### src/rtl/main_decoder_pkg.sv
// rtl/main_decoder_pkg.sv - opcode, immediate-format and ALU-class encodings shared by the RV32I decoders
package main_decoder_pkg;

  localparam logic [6:0] OP_LOAD   = 7'b0000011;
  localparam logic [6:0] OP_STORE  = 7'b0100011;
  localparam logic [6:0] OP_RTYPE  = 7'b0110011;
  localparam logic [6:0] OP_ITYPE  = 7'b0010011;
  localparam logic [6:0] OP_BRANCH = 7'b1100011;

  localparam logic [1:0] IMM_I = 2'b00;
  localparam logic [1:0] IMM_S = 2'b01;
  localparam logic [1:0] IMM_B = 2'b10;

  localparam logic [1:0] ALUOP_ADD   = 2'b00;
  localparam logic [1:0] ALUOP_SUB   = 2'b01;
  localparam logic [1:0] ALUOP_FUNCT = 2'b10;

  typedef struct packed {
    logic       reg_write;
    logic [1:0] imm_src;
    logic       alu_src;
    logic       mem_write;
    logic       result_src;
    logic       branch;
    logic [1:0] alu_op;
    logic       illegal;
  } ctrl_t;

  // All-zero control word: no register write, no memory write, no branch.
  localparam ctrl_t CTRL_NOP = '0;

endpackage

### src/rtl/main_decoder_lut.sv
// rtl/main_decoder_lut.sv - pure combinational opcode-to-control table
module main_decoder_lut
  import main_decoder_pkg::*;
(
  input  logic [6:0] op,
  output ctrl_t      ctrl
);

  always_comb begin
    ctrl = CTRL_NOP;
    case (op)
      OP_LOAD: begin
        ctrl.reg_write  = 1'b1;
        ctrl.imm_src    = IMM_I;
        ctrl.alu_src    = 1'b1;
        ctrl.result_src = 1'b1;
        ctrl.alu_op     = ALUOP_ADD;
      end
      OP_STORE: begin
        ctrl.imm_src   = IMM_S;
        ctrl.alu_src   = 1'b1;
        ctrl.mem_write = 1'b1;
        ctrl.alu_op    = ALUOP_ADD;
      end
      OP_RTYPE: begin
        ctrl.reg_write = 1'b1;
        ctrl.imm_src   = IMM_I;
        ctrl.alu_op    = ALUOP_FUNCT;
      end
      OP_ITYPE: begin
        ctrl.reg_write = 1'b1;
        ctrl.imm_src   = IMM_I;
        ctrl.alu_src   = 1'b1;
        ctrl.alu_op    = ALUOP_FUNCT;
      end
      OP_BRANCH: begin
        ctrl.imm_src = IMM_B;
        ctrl.branch  = 1'b1;
        ctrl.alu_op  = ALUOP_SUB;
      end
      default: ctrl.illegal = 1'b1;
    endcase
  end

endmodule

### src/rtl/main_decoder.sv
// rtl/main_decoder.sv - RV32I main control decoder with sticky illegal flag; MAIN_DECODER_OUT_REG_EN registers the outputs
module main_decoder
  import main_decoder_pkg::*;
(
  input  logic       clk,
  input  logic       rst_n,
  input  logic [6:0] Op,
  output logic       RegWrite,
  output logic [1:0] ImmSrc,
  output logic       ALUSrc,
  output logic       MemWrite,
  output logic       ResultSrc,
  output logic       Branch,
  output logic [1:0] ALUOp,
  output logic       IllegalOp,
  output logic       IllegalSeen
);

  ctrl_t ctrl_comb;
  ctrl_t ctrl_out;
  logic  illegal_seen;

  main_decoder_lut u_lut (
    .op   (Op),
    .ctrl (ctrl_comb)
  );

`ifdef MAIN_DECODER_OUT_REG_EN
  ctrl_t ctrl_q;

  always_ff @(posedge clk or negedge rst_n) begin
    if (!rst_n) begin
      ctrl_q <= CTRL_NOP;
    end else begin
      ctrl_q <= ctrl_comb;
    end
  end

  assign ctrl_out = ctrl_q;
`else
  assign ctrl_out = ctrl_comb;
`endif

  // Sticky: tracks the visible IllegalOp, so it lags one stage more when outputs are registered.
  always_ff @(posedge clk or negedge rst_n) begin
    if (!rst_n) begin
      illegal_seen <= 1'b0;
    end else if (ctrl_out.illegal) begin
      illegal_seen <= 1'b1;
    end
  end

  assign RegWrite    = ctrl_out.reg_write;
  assign ImmSrc      = ctrl_out.imm_src;
  assign ALUSrc      = ctrl_out.alu_src;
  assign MemWrite    = ctrl_out.mem_write;
  assign ResultSrc   = ctrl_out.result_src;
  assign Branch      = ctrl_out.branch;
  assign ALUOp       = ctrl_out.alu_op;
  assign IllegalOp   = ctrl_out.illegal;
  assign IllegalSeen = illegal_seen;

endmodule

### config.mk
export PLATFORM = asap7
export DESIGN_NAME = main_decoder
export DESIGN_NICKNAME = d
export VERILOG_FILES = /design/src/rtl/main_decoder_pkg.sv /design/src/rtl/main_decoder_lut.sv /design/src/rtl/main_decoder.sv
export SDC_FILE = /design/constraint.sdc
export NUM_CORES = 1
export LEC_CHECK = 0
export BUFFER_PORTS_ARGS = -buffer_cell BUFx3_ASAP7_75t_R
export CORE_AREA = 1 1 5.1 5.3
export CORNER = BC
export CTS_CLUSTER_DIAMETER = 10
export DETAILED_ROUTE_END_ITERATION = 8
export DIE_AREA = 0 0 6.1 6.3
export PLACE_DENSITY = 0.47
export SLEW_MARGIN = 40
export SYNTH_ARGS = -nofsm -noshare
export SYNTH_HDL_FRONTEND = slang
export SYNTH_HIERARCHICAL = 1
export SYNTH_MINIMUM_KEEP_SIZE = 0
export SYNTH_SLANG_ARGS = --single-unit
### constraint.sdc
# times in ps, capacitances in fF
create_clock -name clk -period 120 [get_ports clk]
set_clock_uncertainty 15 [all_clocks]
set_input_delay 12 -clock clk [delete_from_list [all_inputs] [get_ports clk]]
set_output_delay 12 -clock clk [all_outputs]
set_load 5 [all_outputs]
==> results of run 1 <==
## layout make-up
cell class	count	area (µm²)
tie	1	0.0437
timing repair buffer	25	2.58
fill	83	10.7
multi-input combinational	11	1.56
sequential	1	0.379
tap	30	0.875
inverter	5	0.306
## cell usage after synthesis, drive strengths merged
library cell,number
INV,5
BUF,4
AOI21,2
NOR2,2
NOR3,2
AO21,1
DFFASRHQN,1
NAND2,1
OR2,1
OR4,1
OR5,1
TIEHI,1
## where the power goes
group	internal (mW)	switching (mW)
combinational	0.0167	0.0137
clock	0	0
sequential	0.0110	0
total	0.0277	0.0137
## final timing paths
path | start | cells after the start | slack [ps] | to
setup / recovery | Op[3] | 5 | -10 | ALUSrc
hold / removal | rst_n | 2 | 0.2 | IllegalSeen
setup reg to reg | IllegalSeen | 2 | 23 | IllegalSeen
hold reg to reg | IllegalSeen | 2 | 40 | IllegalSeen
max in group asynchronous | rst_n | 2 | 80 | IllegalSeen
min in group clk | IllegalSeen | 2 | 40 | IllegalSeen
## layout by cell type (no fill, tap or decap)
master / count
BUFx6f: 7
NOR2x1: 1
NOR3x2: 1
DFFASRHQNx1: 1
INVx4: 1
NAND2x2: 1
INVx3: 1
BUFx2: 1
NOR2x2: 1
OR5x1: 1
TIEHIx1: 1
BUFx3: 17
INVx2: 1
OR2x6: 1
NOR3x1: 1
OR4x2: 1
INVx1: 2
AO21x1: 1
AOI21x1: 2
## repair_timing
item,CTS,global route
endpoints found under the setup margin,10,11
pin swaps,2,1
endpoints found under the hold margin,1,0
resized for setup,14,1
gates cloned,0,0
hold buffers,1,0
## logic make-up (layout without fill, tap and decap cells)
group,Yosys count,in the layout
buffers and inverters,9,30
AND/OR/NAND/NOR,8,8
AO/OA/AOI/OAI,3,3
other,1,1
flip-flops,1,1
## routing by layer
metal  global-route usage (%)  share of wire [%]
M2                       5.93                 43
M6                          0                  0
M4                       2.18                 25
M5                      0.218                1.4
M3                       3.17                 29
M7                          0                  0
==> impl_metrics.json, run 1 <==
{
  "drive_above_1_share_pct": 76.7,
  "ys_types": 16,
  "dp_hpwl_um": 63.2,
  "drtIter0Drc": 9,
  "cts_setup_buffers": 0,
  "start_util_pct": 15.3,
  "drcViolationCount": 0,
  "syn_to_final_growth_pct": 129,
  "yosysTopAreaCellShare_pct": 15.1,
  "worstSetupEndpointType": "output pin",
  "power.total_mw": 0.0414,
  "wl_um": 69,
  "fin_crit_sh_pct": 109,
  "dieHeight_um": 6.30,
  "gp_congestion": 0.491,
  "utilization_pct": 35.0,
  "routedWlPerCell_um": 0.945,
  "synth_top_cell_by_area": "DFFASRHQNx1",
  "drv_slew": 0,
  "wl_m4_um": 17,
  "n_antenna_cell": 0,
  "die_w_um": 6.10,
  "worst_pin_slew_ps": 25.9,
  "final_nets": 54,
  "slowest_delay_ps": 35,
  "grt_max_degree": 6,
  "rsz0062_at_grt": "true",
  "viasPerCell": 3.40,
  "dp.cells": 72,
  "clkTransAtPathRegs_ps": 0.3,
  "synth_comb_area_leader": "simple AND/OR/NAND/NOR gates",
  "min_path_type": "input pin to asynchronous set/reset pin",
  "wl_m3_um": 20,
  "yosysWarnings": 33,
  "required_ps": 93,
  "synthesis.nets": 31,
  "hold_violations": 0,
  "vias": 248,
  "start_kind": "input pin",
  "tns_ps": -56.8,
  "fp-row-count": 15,
  "synth_fa_ha_area_share_pct": 0,
  "grt.total_usage_pct": 2.27,
  "status": "finished, violations left",
  "synth_area_per_cell_um2": 0.114,
  "core_um2": 16.4,
  "finalSetupViolations": 7,
  "maxCapViolCount": 0,
  "design_area_um2": 5.74,
  "synthXorXnorAreaFrac_pct": 0,
  "synth_compound_area_share_pct": 12.8,
  "path_cells": "BUFx6f > OR5x1 > BUFx6f > AOI21x1 > BUFx3",
  "port_buffers": 19,
  "path_delay_family": "buffers and inverters",
  "ys_seq_area_share_pct": 15.1,
  "design.portCount": 20,
  "worstPathBufferInverterCount": 3,
  "p_leak_nw": 4.16,
  "worstPathArrival_ps": 103,
  "clock_latency_ps": 0.09,
  "cpMostUsedCell": "BUFx6f",
  "syn_inst": 22,
  "violations": "setup timing",
  "grt_pass1_vias": 278,
  "final_cells": 73,
  "syn_area_um2": 2.51,
  "grt_pass1_wl_um": 117,
  "fmax_mhz": 7670,
  "path_class": "input pin to output pin",
  "largest_reg_flops": 1,
  "synth-simple-area-share_pct": 44.8,
  "path_max_fanout": 5,
  "relSlewSlack_pct": 91.9,
  "dp_slack_ps": -13.7,
  "layout_min_cycle_time_ps": 130,
  "drt.antenna.violating_nets": 0,
  "power_density_nw_per_um2": 7210,
  "grt-ovfl-total": 0,
  "die-area_um2": 38.4,
  "ir_drop_mv": 1.40,
  "setup_ws_ps": -10.3,
  "wl_m2_um": 30,
  "critPathSlowestCell": "OR5x1",
  "place_area_um2": 5.23,
  "netlist_top_cells_area": "DFFASRHQNx1 15%, NOR3x2 12%, AOI21x1 9.3%, BUFx2 8.7%, NOR2x1 7.0%",
  "ys_ff_latch": 1,
  "dr.pass1.iters": 2,
  "hold_ws_ps": 0.152
}
Power figures use the tool's default switching activity.
==> inputs of run 2 (changes only) <==
--- a/config.mk
+++ b/config.mk
@@ -11,7 +11,7 @@
 export CTS_CLUSTER_DIAMETER = 10
 export DETAILED_ROUTE_END_ITERATION = 8
 export DIE_AREA = 0 0 6.1 6.3
-export PLACE_DENSITY = 0.47
+export PLACE_DENSITY = 0.46
 export SLEW_MARGIN = 40
 export SYNTH_ARGS = -nofsm -noshare
 export SYNTH_HDL_FRONTEND = slang
==> run 2 against run 1 <==
Net effect:
- the flow still finishes with violations (setup timing)
- fmax grew 0.20%
- combinational power is essentially flat
- total power grew 0.54%
- setup slack gained 0.27 ps
- critical endpoint is now RegWrite
- largest cell class unchanged
- highest routed layer unchanged
==> impl_metrics.json, run 2 (synthesis results as in run 1) <==
{
  "status": "finished, violations left",
  "violations": "setup timing",
  "drive_above_1_share_pct": 74.4,
  "die_w_um": 6.10,
  "tns_ps": -59.2,
  "relSlewSlack_pct": 90.1,
  "power_density_nw_per_um2": 7230,
  "final_cell_mix": "16 x BUFx3, 8 x BUFx6f, 2 x INVx1, 2 x INVx3, 2 x AOI21x1",
  "setup_ws_ps": -10.0,
  "vias": 268,
  "grt.total_usage_pct": 2.11,
  "fmax_mhz": 7690,
  "dp_hpwl_um": 59.8,
  "clkTransAtPathRegs_ps": 0.3,
  "grt_pass1_vias": 264,
  "clock_latency_ps": 0.08,
  "design.portCount": 20,
  "rsz0062_at_grt": "true",
  "die-area_um2": 38.4,
  "final_common_cell": "BUFx3",
  "dr.pass1.iters": 1,
  "start_util_pct": 15.3,
  "drcViolationCount": 0,
  "syn_to_final_growth_pct": 130,
  "worstPathArrival_ps": 103,
  "worst_pin_slew_ps": 31.7,
  "routedWlPerCell_um": 0.986,
  "ir_drop_mv": 1.49,
  "place_area_um2": 5.23,
  "viasPerCell": 3.67,
  "cts_setup_buffers": 0,
  "largest_reg_flops": 1,
  "min_path_type": "input pin to asynchronous set/reset pin",
  "drv_slew": 0,
  "n_antenna_cell": 0,
  "final_nets": 54,
  "port_buffers": 19,
  "path_max_fanout": 5,
  "hold_violations": 0,
  "maxCapViolCount": 0,
  "wl_um": 72,
  "gp_congestion": 0.480,
  "worstSetupEndpointType": "output pin",
  "utilization_pct": 35.1,
  "design_area_um2": 5.76,
  "core_um2": 16.4,
  "path_class": "input pin to output pin",
  "required_ps": 93,
  "grt-ovfl-total": 0,
  "dieHeight_um": 6.30,
  "start_kind": "input pin",
  "drtIter0Drc": 0,
  "p_leak_nw": 4.17,
  "final_cells": 73,
  "grt_max_degree": 6,
  "fin_crit_sh_pct": 108,
  "finalSetupViolations": 10,
  "layout_min_cycle_time_ps": 130,
  "grt_pass1_wl_um": 105,
  "drt.antenna.violating_nets": 0,
  "dp.cells": 72,
  "hold_ws_ps": 0.347,
  "fp-row-count": 15
}
-- run 2: repair_timing --
| item | in CTS | in global routing |
|---|---|---|
| resized for setup | 14 | 3 |
| setup endpoints to repair | 10 | 11 |
| hold buffers | 1 | 0 |
| hold endpoints to repair | 1 | 0 |
| pin swaps | 2 | 2 |
-- run 2: stage by stage --
step | setup slack, ps | power [mW]
global placement | -14.1 | 0.0372
global route | -11.9 | 0.0426
CTS | -9.58 | 0.0407
finish | -10.0 | 0.0417
detailed placement | -13.2 | 0.0372
floorplan | -5.41 | 0.0201
-- run 2: cell type report --
| cell class | count | area, µm² |
|---|---|---|
| fillers | 89 | 10.6 |
| inverters | 5 | 0.321 |
| multi-input cells | 11 | 1.50 |
| flip-flops and latches | 1 | 0.379 |
| well taps | 30 | 0.875 |
| tie cells | 1 | 0.0437 |
| repair buffers | 25 | 2.64 |
-- run 2: critical path: stages --
cell and delay (ps):
BUFx6f 9, INVx3 4, OR5x1 31, BUFx6f 18, AOI21x1 10, BUFx3 17
-- run 2: path summary, 6_finish.rpt --
path / start / endpoint / slack (ps) / cells past startpoint
max: Op[1] / RegWrite / -10 / 6
min: rst_n / IllegalSeen / 0.3 / 2
max reg2reg: IllegalSeen / IllegalSeen / 23 / 2
min reg2reg: IllegalSeen / IllegalSeen / 40 / 2
max in group asynchronous: rst_n / IllegalSeen / 80 / 2
min in group clk: IllegalSeen / IllegalSeen / 40 / 2
-- run 2: power breakdown --
part | internal, mW | leakage, nW | switching (mW)
combinational | 0.0172 | 4.04 | 0.0134
clock | 0 | 0 | 0
sequential | 0.0110 | 0.130 | 0
-- run 2: metal layers --
metal  routed length [µm]  global-route usage [%]
M5                      8                    1.41
M7                      0                       0
M3                     25                    3.25
M4                     17                    2.29
M2                     20                    3.78
M6                      0                       0
==> inputs of run 3 (changes only) <==
==> constraint.sdc (replaced) <==
# times in ps, capacitances in fF
create_clock -name clk -period 160 [get_ports clk]
set_clock_uncertainty 15 [all_clocks]
set_input_delay 16 -clock clk [delete_from_list [all_inputs] [get_ports clk]]
set_output_delay 16 -clock clk [all_outputs]
set_load 5 [all_outputs]
==> run 3 against run 2 <==
Net effect:
- the flow now finishes without violations
- die area unchanged
- utilization decreased by 6.1 points
- first-iteration DRC count grew 1
- design area shrank 17%
- sequential share of layout area increased by 1.4 points
- critical path depth down 1
- register-to-register slack better by 40 ps
- total power down 41%
- global-route usage is 0.17 points lower
- worst hold slack better by 4.1 ps
- critical path type unchanged
- largest power group unchanged
- highest routed layer unchanged
==> impl_metrics.json, run 3 (synthesis results as in run 1) <==
{
  "maxCapViolCount": 0,
  "grt_max_degree": 6,
  "wl_um": 60,
  "gp_congestion": 0.502,
  "start_util_pct": 15.3,
  "worstPathArrival_ps": 121,
  "dr.pass1.iters": 2,
  "core_um2": 16.4,
  "required_ps": 129,
  "hold_ws_ps": 4.40,
  "vias": 237,
  "clkTransAtPathRegs_ps": 0.2,
  "grt_pass1_vias": 251,
  "slowest_delay_ps": 52,
  "place_area_um2": 4.68,
  "port_buffers": 19,
  "fp-row-count": 15,
  "design.portCount": 20,
  "die_w_um": 6.10,
  "layout_min_cycle_time_ps": 152,
  "status": "finished, final reports clean",
  "wl_m3_um": 18,
  "dp_hpwl_um": 58,
  "cts_setup_buffers": 0,
  "final_nets": 49,
  "path_max_fanout": 5,
  "hold_violations": 0,
  "tns_ps": 0,
  "min_path_type": "input pin to asynchronous set/reset pin",
  "relSlewSlack_pct": 84.3,
  "path_class": "input pin to output pin",
  "power_density_nw_per_um2": 5200,
  "r2r_cells": 2,
  "grt.total_usage_pct": 1.94,
  "ir_drop_mv": 1.12,
  "start_kind": "input pin",
  "worstPathBufferInverterCount": 3,
  "grt_pass1_wl_um": 98,
  "largest_reg_flops": 1,
  "grt-ovfl-total": 0,
  "postCtsResizedCells": 0,
  "dieHeight_um": 6.30,
  "p_leak_nw": 2.98,
  "hold_buffers": 1,
  "critPathSlowestCell": "OR5x1",
  "syn_to_final_growth_pct": 89.5,
  "fill_cells": 85,
  "use_m2_pct": 3.68,
  "grt_util_m4_pct": 2.87,
  "viasPerCell": 3.49,
  "drt.antenna.violating_nets": 0,
  "clock_latency_ps": 0.08,
  "fmax_mhz": 6570,
  "fin_crit_sh_pct": 95.1,
  "routedWlPerCell_um": 0.882,
  "drtIter0Drc": 1,
  "rsz0062_at_grt": "false",
  "final_common_cell": "BUFx3",
  "worstSetupEndpointType": "output pin",
  "finalSetupViolations": 0,
  "worst_pin_slew_ps": 50.3,
  "drcViolationCount": 0,
  "cp.depth": 5,
  "top_usage_layer": "M2",
  "drive_above_1_share_pct": 65.8,
  "die-area_um2": 38.4,
  "n_antenna_cell": 0,
  "design_area_um2": 4.75,
  "final_cell_mix": "19 x BUFx3, 3 x INVx1, 2 x NOR2x1, 2 x AOI21x1",
  "path_delay_family": "simple AND/OR/NAND/NOR gates",
  "wl_m2_um": 20,
  "wl_m4_um": 18,
  "cpMostUsedCell": "BUFx3",
  "drv_slew": 0,
  "use_m3_pct": 2.77,
  "path_cells": "BUFx3 > INVx2 > OR5x1 > NOR2x1 > BUFx3"
}
run 3: cell types whose count changed in the layout (fill, tap and decap cells not counted), sizes merged:
cell  previous run  this run
BUF             25        20
run 3: power breakdown:
group	internal (mW)	total, mW	switching, mW
sequential	0.00825	0.00825	0
clock	0	0	0
combinational	0.00781	0.0164	0.00862
run 3: metrics by stage:
step	std cells	total power, mW	util, %	setup WS, ps
after CTS	68	0.0249	29.0	7.90
after detailed placement	67	0.0243	28.5	8.61
after global routing	68	0.0255	29.0	4.98
final	68	0.0247	29.0	7.89
after floorplan	22	0.0147	-	13.8
after global placement	67	0.0243	28.5	7.02
run 3: path summary, 6_finish.rpt:
check                           slack [ps]     endpoint   startpoint
worst max-delay path                     8    ImmSrc[0]        Op[1]
max in group asynchronous              116  IllegalSeen        rst_n
min in group clk                        37  IllegalSeen        Op[6]
worst min register to register          40  IllegalSeen  IllegalSeen
worst max register to register          63  IllegalSeen  IllegalSeen
worst min-delay path                     4  IllegalSeen        rst_n
run 3: area by class of cell:
class / count / area [µm²] / area share, %
multi-input combinational: 11 / 1.44 / 30.4
tie: 1 / 0.0437 / 0.920
tap: 30 / 0.875 / 18.4
timing repair buffer: 20 / 1.74 / 36.5
sequential: 1 / 0.379 / 7.98
inverter: 5 / 0.277 / 5.83
run 3: per-layer routing:
layer	part of all wire (%)	vias up
M7	0	-
M6	0	0
M5	5.0	0
M4	30	4
M3	30	24
M2	33	113
M1	-	96
